## src/rtl/fifo_wr_framer.sv

```systemverilog
// Purpose: frames a source stream as SOF, 1..MAX_LEN payload words, XOR checksum into an async FIFO write port.
// Latency: SOF written one cycle after s_valid is seen in IDLE; writes are combinational, frame_done/trunc one cycle after the checksum write.
// Backpressure: fifo_full stalls every state except IDLE/DROP in place; s_ready drops with fifo_full while payload is forwarded.
// Optional: define FRAMER_STATS_EN for saturating frame_count / trunc_count statistics.
module fifo_wr_framer #(
  parameter int               Width   = 4,
  parameter int               MAX_LEN = 8,
  parameter logic [Width-1:0] SOF     = Width'(4'hA)
) (
  input  logic             Wr_clk,
  input  logic             reset,
  input  logic             s_valid,
  input  logic [Width-1:0] s_data,
  input  logic             s_last,
  output logic             s_ready,
  input  logic             fifo_full,
  output logic             fifo_wr_en,
  output logic [Width-1:0] fifo_data,
  output logic             frame_done,
  output logic             trunc,
  output logic [7:0]       frame_count,
  output logic [7:0]       trunc_count
);

  localparam logic [7:0] MaxLenC = 8'(MAX_LEN);

  typedef enum logic [2:0] {IDLE, HDR, PAYLOAD, DROP, CSUM} state_t;

  state_t           state, state_nxt;
  logic [Width-1:0] csum_q;
  logic [7:0]       count_q;
  logic             trunc_flag_q;
  logic             frame_done_q;
  logic             trunc_q;

  logic xfer;
  logic hdr_wr;
  logic csum_wr;
  logic at_max;

  assign xfer    = s_valid & s_ready;
  assign hdr_wr  = (state == HDR)  & ~fifo_full;
  assign csum_wr = (state == CSUM) & ~fifo_full;
  // True when the word currently being transferred is payload word number MAX_LEN.
  assign at_max  = (count_q + 8'd1) == MaxLenC;

  // State register.
  always_ff @(posedge Wr_clk) begin
    if (reset) state <= IDLE;
    else       state <= state_nxt;
  end

  // Next-state decode; s_last wins over truncation on word MAX_LEN.
  always_comb begin
    state_nxt = state;
    case (state)
      IDLE:    if (s_valid) state_nxt = HDR;
      HDR:     if (!fifo_full) state_nxt = PAYLOAD;
      PAYLOAD: if (xfer) begin
                 if (s_last)      state_nxt = CSUM;
                 else if (at_max) state_nxt = DROP;
               end
      DROP:    if (xfer && s_last) state_nxt = CSUM;
      CSUM:    if (!fifo_full) state_nxt = IDLE;
      default: state_nxt = IDLE;
    endcase
  end

  // Output decode; FIFO strobe is gated by fifo_full with no register stage.
  always_comb begin
    s_ready    = 1'b0;
    fifo_wr_en = 1'b0;
    fifo_data  = s_data;
    case (state)
      HDR: begin
        fifo_data  = SOF;
        fifo_wr_en = ~fifo_full;
      end
      PAYLOAD: begin
        s_ready    = ~fifo_full;
        fifo_data  = s_data;
        fifo_wr_en = s_valid & ~fifo_full;
      end
      DROP: s_ready = 1'b1;
      CSUM: begin
        fifo_data  = csum_q;
        fifo_wr_en = ~fifo_full;
      end
      default: ;
    endcase
  end

  // Per-frame checksum, payload count and truncation flag.
  always_ff @(posedge Wr_clk) begin
    if (reset) begin
      csum_q       <= '0;
      count_q      <= '0;
      trunc_flag_q <= 1'b0;
    end else if (hdr_wr) begin
      csum_q       <= '0;
      count_q      <= '0;
      trunc_flag_q <= 1'b0;
    end else if (state == PAYLOAD && xfer) begin
      csum_q  <= csum_q ^ s_data;
      count_q <= count_q + 8'd1;
      if (!s_last && at_max) trunc_flag_q <= 1'b1;
    end
  end

  // Completion pulses, asserted the cycle after the checksum write.
  always_ff @(posedge Wr_clk) begin
    if (reset) begin
      frame_done_q <= 1'b0;
      trunc_q      <= 1'b0;
    end else begin
      frame_done_q <= csum_wr;
      trunc_q      <= csum_wr & trunc_flag_q;
    end
  end

  assign frame_done = frame_done_q;
  assign trunc      = trunc_q;

`ifdef FRAMER_STATS_EN
  logic [7:0] frame_cnt_q;
  logic [7:0] trunc_cnt_q;

  // Saturating statistics, updated on the same edge that raises frame_done/trunc.
  always_ff @(posedge Wr_clk) begin
    if (reset) begin
      frame_cnt_q <= '0;
      trunc_cnt_q <= '0;
    end else if (csum_wr) begin
      if (frame_cnt_q != 8'hFF) frame_cnt_q <= frame_cnt_q + 8'd1;
      if (trunc_flag_q && trunc_cnt_q != 8'hFF) trunc_cnt_q <= trunc_cnt_q + 8'd1;
    end
  end

  assign frame_count = frame_cnt_q;
  assign trunc_count = trunc_cnt_q;
`else
  assign frame_count = 8'd0;
  assign trunc_count = 8'd0;
`endif

endmodule
```

## config.mk

```make
export PLATFORM = ihp-sg13g2
export DESIGN_NAME = fifo_wr_framer
export DESIGN_NICKNAME = d
export VERILOG_FILES = /design/src/rtl/fifo_wr_framer.sv
export SDC_FILE = /design/constraint.sdc
export NUM_CORES = 1
export LEC_CHECK = 0
export ABC_AREA = 1
export BUFFER_PORTS_ARGS = -buffer_cell sg13g2_buf_2
export CAP_MARGIN = 20
export CORE_MARGIN = 17
export CORE_UTILIZATION = 35
export CTS_BUF_LIST = sg13g2_buf_4
export DETAILED_ROUTE_END_ITERATION = 12
export GPL_TIMING_DRIVEN = 0
export SYNTH_ARGS = -nofsm -noshare
export SYNTH_HDL_FRONTEND = slang
export SYNTH_SLANG_ARGS = --single-unit
```

## constraint.sdc

```tcl
create_clock -name Wr_clk -period 1.52 [get_ports Wr_clk]
set_clock_uncertainty 0.05 [all_clocks]
set_input_delay 0.152 -clock Wr_clk [delete_from_list [all_inputs] [get_ports Wr_clk]]
set_output_delay 0.152 -clock Wr_clk [all_outputs]
set_load 0.05 [all_outputs]
```

==> results of run 1 <==
-- cells in the mapped netlist --
cell      number  share of area (%)
inv_4          1               0.51
a21oi_1        7                3.0
tiehi          1               0.34
nor2b_2        2                1.2
nor3_1         5                2.1
nor2_2         5                2.5
buf_1         16                5.4
nor2_1        17                5.8
o21ai_1        6                2.5
nor2b_1        5                2.1
buf_8          1                1.1
buf_16         1                2.1
inv_8          1               0.85
buf_4          1               0.68
dfrbpq_1      18                 41
nor3_2        11                8.4
inv_1         19                4.8
nand2_2        4                2.0
and3_1         3                1.8
a22oi_1        1               0.51
tielo          1               0.34
and2_1         2               0.85
or3_2          1               0.68
nand2_1       18                6.1
nand3_1        7                3.0
-- where the power goes --
group | internal (mW) | switching (mW) | total, mW
Combinational | 0.252 | 0.430 | 0.683
Clock | 0.125 | 0.114 | 0.239
Sequential | 0.709 | 0.0261 | 0.735
-- sequential cells by signal, indices dropped and copies added (netlist names) --
| signal | cells |
|---|---|
| state | 3 |
| count_q | 8 |
| csum_q | 4 |
| trunc_flag_q | 1 |
| trunc | 1 |
| frame_done | 1 |
-- worst register-to-register path, stage delays in order, from the launching register on --
cell and delay [ns]:
dfrbpq_1 0.21, buf_16 0.09, buf_4 0.10, nand3_1 0.17, o21ai_1 0.20, buf_8 0.12
buf_1 0.22, nor3_2 0.09
-- layout make-up --
class	count	area share [%]
multi-input cells	94	34.3
flip-flops and latches	18	33.2
tie cells	34	9.30
plain buffers	19	7.52
repair buffers	21	7.46
inverters	21	4.99
clock buffers	5	2.74
clock inverters	2	0.410
-- through the flow --
step | cells | TNS, ns | instance area [um^2] | setup WS (ns) | total power, mW
finish | 214 | 0 | 2650 | 0.128 | 1.66
global route | 214 | 0 | 2650 | 0.0282 | 1.76
CTS | 214 | 0 | 2640 | 0.00891 | 1.66
detailed placement | 205 | -1.19 | 2540 | -0.156 | 1.42
global placement | 202 | 0 | 2520 | 0.313 | 1.41
floorplan | 186 | 0 | 2370 | 0.382 | 1.28
-- per-layer routing --
metal	vias up	GRT usage, %	routed length (um)
Metal1	569	-	-
Metal2	392	11.5	2080
Metal3	12	6.88	1440
Metal4	0	0	66
Metal5	-	0	0
-- worst max-delay path by stage --
stage	end	from	slack (ns)
6_report	csum_q[3]	state[0]	0.13
5_1_grt	count_q[5]	state[0]	0.03
4_1_cts	csum_q[3]	state[0]	0.009
3_5_place_dp	count_q[2]	state[0]	-0.16
3_3_place_gp	csum_q[3]	state[0]	0.31
2_1_floorplan	fifo_wr_en	state[0]	0.38
-- cell families (layout without fill, tap and decap cells) --
| family | count (synthesis) | in the layout | synth area share, % |
|---|---|---|---|
| and+or+nand+nor | 80 | 80 | 36.6 |
| buffers and inverters | 40 | 68 | 15.5 |
| other | 2 | 34 | 0.679 |
| DFF | 18 | 18 | 41.2 |
| AOI/OAI and AO/OA | 14 | 14 | 6.02 |
-- what timing repair did --
action | CTS | global route
pin swaps | 2 | 0
setup buffers | 2 | 0
resized for setup | 0 | 3
endpoints found under the hold margin | 0 | 0
setup endpoints to repair | 9 | 13
==> results.sh, run 1 <==
export IMPL_post_route_period_util_pct=91.6
export IMPL_place_port_buffers=16
export IMPL_n_antenna_cell=0
export IMPL_grt_pass1_vias=1077
export IMPL_clock_path_buffers=2
export IMPL_detail_route_antenna_nets=0
export IMPL_core_um2=5880
export IMPL_post_drt_wl_per_cell_um=16.8
export IMPL_cp_max_fo=8
export IMPL_p_leak_nw=209
export IMPL_syn_inst=154
export IMPL_postSynthRegisterBits=18
export IMPL_worstHoldPathCells=2
export IMPL_cp_arrival_ns=1.40
export IMPL_cp_required_ns=1.53
export IMPL_die_y_um=112
export IMPL_r2r_slack_ns=0.13
export IMPL_synth_area_um2=2140
export IMPL_path_buf_inv=4
export IMPL_cts_hold_buf=0
export IMPL_hp_class="input port to flop"
export IMPL_path_depth=7
export IMPL_drv_fanout=0
export IMPL_drv_slew=0
export IMPL_clk_pin_slew_worst_paths_ns=0.04
export IMPL_setup_viol=0
export IMPL_cts_tree="built"
export IMPL_finalHoldViolCount=0
export IMPL_cts_made_buffers=5
export IMPL_nFillCells=381
export IMPL_synth_seq_area_share_pct=41.2
export IMPL_antenna_found_initial=0
export IMPL_slowest_stage="buf_1"
export IMPL_endpoint_kind="flop"
export IMPL_final_common_cell="inv_1"
export IMPL_areaGrowthSynthToFinish_pct=24.0
export IMPL_io_pins=33
export IMPL_multi_input_area_um2=911
export IMPL_ir_drop_mv=5.71
export IMPL_fin_crit_ns=1.39
export IMPL_status="finished, final reports clean"
export IMPL_path_class="flop to flop"
export IMPL_grt_max_degree=9
export IMPL_grt_pass1_wl_um=6100
export IMPL_grt_overflow=0
export IMPL_drt_first_pass_iters=4
export IMPL_tap_cells=0
export IMPL_cts_root_buf="buf_4"
export IMPL_cp_cell_sequence="buf_16 > buf_4 > nand3_1 > o21ai_1 > buf_8 > buf_1 > nor3_2"
export IMPL_fp_dieW_um=112
export IMPL_synth_area_per_cell_um2=13.9
export IMPL_initial_core_util_pct=36.4
export IMPL_drive_gt1_share_pct=24.3
export IMPL_r2r_end="csum_q[3]"
export IMPL_critPathLaunchType="flop"
export IMPL_r2r_start="state[0]"
export IMPL_ys_types=25
export IMPL_ff2ff_path_depth=7
export IMPL_hold_slack_ns=0.0706
export IMPL_clk_latency_ns=0.19
export IMPL_worstMarginPinSlew_ns=0.251
export IMPL_drtIter0Drc=35
export IMPL_groute_usage_overall_pct=4.46
export IMPL_vias=973
export IMPL_gp_congestion=0.488
export IMPL_most_common_layout_cells="inv_1 (21), nand2_1 (18), buf_1 (18), dfrbpq_1 (18), tiehi (18)"
export IMPL_routed_wl_um=3590
export IMPL_seq_area_um2=882
export IMPL_final_core_util_pct=45.1
export IMPL_rows=20
export IMPL_clock_sinks=18
export IMPL_nNetsFinal=223
export IMPL_dp_hpwl_um=2970
export IMPL_p_per_area_nw_per_um2=625
export IMPL_via_per_inst=4.55
export IMPL_max_slew_margin_rel_pct=90.0
export IMPL_rsz0062_at_grt="no"
export IMPL_h_tree_depth=2
export IMPL_holdPathEnd="frame_done"
export IMPL_drv_cap=0
export IMPL_post_route_drc_count=0
export IMPL_cp_slowest_stage_delay_ns=0.22
export IMPL_crit_family="buffers and inverters"
export IMPL_max_freq_ghz=0.718
export IMPL_ys_warn_count=1
export IMPL_hp_start="reset"
export IMPL_die_area_um2=12600
Power figures use the tool's default switching activity.
==> inputs of run 2 (changes only) <==
Settings changed: MAX_ROUTING_LAYER set to Metal4, PLACE_DENSITY set to 0.53.
==> results.sh, run 2 (synthesized netlist as in run 1, its figures left out) <==
export IMPL_max_slew_margin_rel_pct=92.1
export IMPL_wl_metal2_um=2160
export IMPL_largest_register_ffs=8
export IMPL_drive_gt1_share_pct=24.8
export IMPL_pwr_share_seq_pct=44.3
export IMPL_cp_max_fo=8
export IMPL_cts_root_buf="buf_4"
export IMPL_h_tree_depth=2
export IMPL_fp_dieW_um=112
export IMPL_via_per_inst=4.71
export IMPL_multi_input_area_um2=911
export IMPL_core_um2=5880
export IMPL_p_int_mw=1.08
export IMPL_cp_arrival_ns=1.21
export IMPL_setup_viol=0
export IMPL_worstMarginPinSlew_ns=0.198
export IMPL_nFillCells=380
export IMPL_grt_pass1_vias=1015
export IMPL_metal3_usage_pct=6.82
export IMPL_io_pins=33
export IMPL_areaGrowthSynthToFinish_pct=23.8
export IMPL_die_y_um=112
export IMPL_most_common_layout_cells="inv_1 (21), buf_2 (19), nand2_1 (18), dfrbpq_1 (18), tiehi (18)"
export IMPL_drv_fanout=0
export IMPL_p_per_area_nw_per_um2=628
export IMPL_drtIter0Drc=43
export IMPL_critPathLaunchType="flop"
export IMPL_p_leak_nw=210
export IMPL_tap_cells=0
export IMPL_place_port_buffers=16
export IMPL_wl_metal3_um=1550
export IMPL_grt_busiest_layer="Metal2"
export IMPL_finalHoldViolCount=0
export IMPL_tns_ns=0
export IMPL_grt_pass1_wl_um=5900
export IMPL_rows=20
export IMPL_n_antenna_cell=0
export IMPL_detail_route_antenna_nets=0
export IMPL_groute_usage_overall_pct=6.15
export IMPL_initial_core_util_pct=36.4
export IMPL_post_route_drc_count=0
export IMPL_instances_no_fill=214
export IMPL_p_switching_uw=581
export IMPL_endpoint_kind="primary output"
export IMPL_drv_slew=0
export IMPL_fin_crit_ns=1.41
export IMPL_biggestRegsByFlops="count_q: 8 flops, csum_q: 4 flops, state: 3 flops"
export IMPL_drv_cap=0
export IMPL_rsz0062_at_grt="no"
export IMPL_metal4_usage_pct=0
export IMPL_cts_hold_buf=0
export IMPL_routed_wl_um=3730
export IMPL_p_sw_share_pct=34.9
export IMPL_seq_area_um2=882
export IMPL_die_area_um2=12600
export IMPL_p_clk_share_pct=14.5
export IMPL_cts_made_buffers=5
export IMPL_gp_congestion=0.668
export IMPL_ir_drop_mv=2.98
export IMPL_antenna_found_initial=0
export IMPL_status="finished, final reports clean"
export IMPL_cts_tree="built"
export IMPL_grt_max_degree=9
export IMPL_clock_sinks=18
export IMPL_cp_required_ns=1.32
export IMPL_hp_class="input port to flop"
export IMPL_metal4WireLength_um=18
export IMPL_final_core_util_pct=45.1
export IMPL_p_comb_share_pct=41.3
export IMPL_clk_latency_ns=0.19
export IMPL_nNetsFinal=223
export IMPL_dp_hpwl_um=3100
export IMPL_final_common_cell="inv_1"
export IMPL_regMostFlops="count_q"
export IMPL_drt_first_pass_iters=4
export IMPL_path_class="flop to primary output"
export IMPL_vias=1007
export IMPL_grtUsagemetal2_pct=11.4
export IMPL_grt_overflow=0
export IMPL_clk_pin_slew_worst_paths_ns=0.04
export IMPL_post_route_period_util_pct=93.0
export IMPL_clock_path_buffers=2
export IMPL_post_drt_wl_per_cell_um=17.4
export IMPL_dp_cells=205
export IMPL_max_freq_ghz=0.707
run 2: worst max-delay path, stage by stage, from the launching register on:
cell and delay, ns:
dfrbpq_1 0.21, buf_16 0.09, buf_2 0.12, nand3_1 0.18, nand2_2 0.10, inv_1 0.06
a22oi_1 0.09, buf_2 0.17
run 2: path summary, 6_finish.rpt:
path                     start      endpoint  slack (ns)  cells after the start
hold / removal           reset    frame_done        0.05                      2
hold reg to reg   trunc_flag_q         trunc        0.24                      1
setup / recovery      state[0]  fifo_data[3]        0.11                      7
setup reg to reg      state[0]    count_q[5]        0.13                     13
run 2: stage by stage:
step / hold WS [ns] / total power [mW] / setup slack (ns) / instance area (um^2)
6_report: 0.0501 / 1.66 / 0.106 / 2650
4_1_cts: 0.0463 / 1.67 / 0.0411 / 2650
3_3_place_gp: 0.219 / 1.41 / 0.336 / 2520
2_1_floorplan: 0.168 / 1.28 / 0.382 / 2370
5_1_grt: 0.0453 / 1.75 / 0.0104 / 2650
3_5_place_dp: 0.222 / 1.42 / -0.188 / 2540
run 2: power by group through the flow:
stage	combinational, mW	sequential, mW	clock [mW]
finish	0.686	0.736	0.240
global route	0.740	0.737	0.274
CTS	0.685	0.736	0.254
detailed placement	0.678	0.744	0
global placement	0.664	0.743	0
floorplan	0.534	0.742	0
run 2: what timing repair did:
action	4_1_cts	5_1_grt
endpoints found under the hold margin	0	0
setup buffers	2	0
setup endpoints to repair	10	8
gates resized for setup	1	2
pin swaps	2	0
run 2: layout make-up:
type	instances	share of cell area, %
clock inverter	2	0.411
multi-input combinational	94	34.4
timing repair buffer	21	7.33
tie	34	9.32
inverter	21	5.00
buffer	19	7.53
sequential	18	33.3
clock buffer	5	2.74
run 2: metal layers:
| layer | up-vias | share of wire (%) |
|---|---|---|
| Metal5 | - | 0 |
| Metal3 | 8 | 42 |
| Metal2 | 429 | 58 |
| Metal1 | 570 | - |
| Metal4 | 0 | 0.48 |
==> inputs of run 3 (changes only) <==
Settings changed: ABC_AREA 1 to not set, PLACE_DENSITY 0.53 to 0.54.
==> results.sh, run 3 <==
export IMPL_place_port_buffers=16
export IMPL_clock_path_buffers=2
export IMPL_setup_viol=0
export IMPL_grt_busiest_layer="Metal2"
export IMPL_hp_class="input port to flop"
export IMPL_metal3_usage_pct=7.84
export IMPL_post_drt_wl_per_cell_um=17.8
export IMPL_synthMostInstantiatedCell="nor2_1"
export IMPL_clk_pin_slew_worst_paths_ns=0.04
export IMPL_h_tree_depth=2
export IMPL_io_pins=33
export IMPL_cp_max_fo=8
export IMPL_grt_pass1_wl_um=6000
export IMPL_fp_dieW_um=109
export IMPL_drv_fanout=0
export IMPL_dp_cells=190
export IMPL_groute_usage_overall_pct=6.31
export IMPL_max_slew_margin_rel_pct=91.0
export IMPL_clk_latency_ns=0.19
export IMPL_fin_crit_ns=1.38
export IMPL_largest_register_ffs=8
export IMPL_routed_wl_um=3580
export IMPL_detail_route_antenna_nets=0
export IMPL_via_per_inst=4.80
export IMPL_final_core_util_pct=46.9
export IMPL_r2r_end="count_q[7]"
export IMPL_grt_pass1_vias=1066
export IMPL_synth_top_flop_cell="dfrbpq_1"
export IMPL_crit_family="buffers and inverters"
export IMPL_areaGrowthSynthToFinish_pct=27.3
export IMPL_status="finished, final reports clean"
export IMPL_r2r_slack_ns=0.16
export IMPL_crit_path_frequent_cell="buf_1"
export IMPL_cp_required_ns=1.32
export IMPL_die_y_um=109
export IMPL_n_antenna_cell=0
export IMPL_core_um2=5380
export IMPL_post_route_drc_count=0
export IMPL_nFillCells=346
export IMPL_path_buf_inv=4
export IMPL_tap_cells=0
export IMPL_instances_no_fill=201
export IMPL_synth_seq_area_share_pct=44.5
export IMPL_final_common_cell="buf_1"
export IMPL_clock_sinks=18
export IMPL_cts_made_buffers=5
export IMPL_drv_cap=0
export IMPL_gp_congestion=0.676
export IMPL_cp_arrival_ns=1.17
export IMPL_synth_top_area_share_pct=44.5
export IMPL_yosys_top_cells_area="dfrbpq_1 (44%), nor2_1 (7.0%), buf_1 (6.6%)"
export IMPL_cts_root_buf="buf_4"
export IMPL_drv_slew=0
export IMPL_regMostFlops="count_q"
export IMPL_grt_max_degree=9
export IMPL_die_area_um2=11900
export IMPL_cp_cell_sequence="buf_8 > buf_1 > nand3b_1 > buf_1 > a221oi_1 > buf_2"
export IMPL_r2r_start="state[1]"
export IMPL_hp_start="reset"
export IMPL_most_common_layout_cells="buf_1 (24), nor2_1 (18), tiehi (18), dfrbpq_1 (17)"
export IMPL_endpoint_kind="primary output"
export IMPL_rows=19
export IMPL_path_class="flop to primary output"
export IMPL_initial_core_util_pct=36.9
export IMPL_holdPathEnd="state[2]"
export IMPL_cp_slowest_stage_delay_ns=0.19
export IMPL_synth_area_um2=1980
export IMPL_netlist_top_cells_count="nor2_1 (19), buf_1 (18), dfrbpq_1 (18), nand2_1 (16), o21ai_1 (11)"
export IMPL_postSynthRegisterBits=18
export IMPL_ff2ff_path_depth=8
export IMPL_max_freq_ghz=0.727
export IMPL_vias=964
export IMPL_dp_hpwl_um=2960
export IMPL_slowest_stage="dfrbpq_1"
export IMPL_post_route_period_util_pct=90.6
export IMPL_ir_drop_mv=4.73
export IMPL_tns_ns=0
export IMPL_syn_inst=138
export IMPL_critPathLaunchType="flop"
export IMPL_p_per_area_nw_per_um2=463
export IMPL_metal4_usage_pct=0
export IMPL_grtUsagemetal2_pct=10.5
export IMPL_synth_area_per_cell_um2=14.4
export IMPL_grt_overflow=0
export IMPL_ys_warn_count=1
export IMPL_ys_types=28
export IMPL_p_leak_nw=184
export IMPL_cts_tree="built"
export IMPL_drtIter0Drc=50
export IMPL_finalHoldViolCount=0
export IMPL_nNetsFinal=210
export IMPL_worstHoldPathCells=2
export IMPL_yosysTopAreaCell="dfrbpq_1"
export IMPL_biggestRegsByFlops="count_q: 8 flops, csum_q: 4 flops, state: 3 flops"
export IMPL_drive_gt1_share_pct=14.9
export IMPL_antenna_found_initial=0
export IMPL_drt_first_pass_iters=4
export IMPL_rsz0062_at_grt="no"
export IMPL_cts_hold_buf=0
export IMPL_worstMarginPinSlew_ns=0.226
[run 3: layout make-up]
| cell class | count | area (um^2) | share of cell area (%) |
|---|---|---|---|
| Sequential cell | 18 | 884 | 35.0 |
| Clock buffer | 5 | 72.6 | 2.88 |
| Buffer | 19 | 154 | 6.11 |
| Inverter | 9 | 50.8 | 2.01 |
| Timing Repair Buffer | 24 | 218 | 8.63 |
| Multi-Input combinational cell | 90 | 887 | 35.2 |
| Tie cell | 34 | 247 | 9.78 |
| Clock inverter | 2 | 10.9 | 0.431 |
[run 3: timing repair]
| action | CTS | global route |
|---|---|---|
| setup endpoints to repair | 4 | 13 |
| pin swaps | 0 | 4 |
| setup buffers | 0 | 4 |
| resized for setup | 1 | 5 |
[run 3: worst max-delay path by stage]
stage               startpoint    endpoint  slack, ns  depth (start not counted)
floorplan             state[2]  fifo_wr_en       0.19                          4
global placement      state[2]  fifo_wr_en       0.23                          5
finish                state[1]  fifo_wr_en       0.14                          6
CTS                   state[1]  fifo_wr_en       0.05                          5
global route          state[1]  fifo_wr_en       0.05                          6
detailed placement    state[1]  count_q[1]       0.10                          8
[run 3: kinds of logic after synthesis]
group | after synthesis | share of synthesized area, %
and+or+nand+nor | 55 | 23.8
other | 2 | 0.732
muxes | 1 | 0.915
xor gates and xnor gates | 12 | 8.78
AOI/OAI and AO/OA | 22 | 11.1
buffers and inverters | 28 | 10.2
DFF | 18 | 44.5
[run 3: report_power, final]
group | switching [mW] | internal, mW
combinational | 0.183 | 0.0852
sequential | 0.00669 | 0.660
clock | 0.109 | 0.125
total | 0.299 | 0.870
[run 3: worst reg2reg max path: stages (launching register included)]
cell      delay [ns]
dfrbpq_1        0.19
buf_8           0.07
buf_1           0.16
nand3b_1        0.14
buf_2           0.12
nor4_2          0.20
nand3_1         0.14
xor2_1          0.12
nor2_2          0.05
[run 3: metal layers]
layer   vias up  wire (um)
Metal5        -          0
Metal4        0         55
Metal3       14       1670
Metal2      402       1860
Metal1      548          -
[run 3: per-stage QoR]
stage	instance area [um^2]	power (mW)	setup WS, ns	hold slack [ns]
2_1_floorplan	2220	0.869	0.195	0.158
3_3_place_gp	2360	0.923	0.233	0.218
3_5_place_dp	2390	0.928	0.103	0.214
4_1_cts	2480	1.16	0.0480	0.0539
5_1_grt	2520	1.22	0.0472	0.0614
6_report	2520	1.17	0.144	0.0616
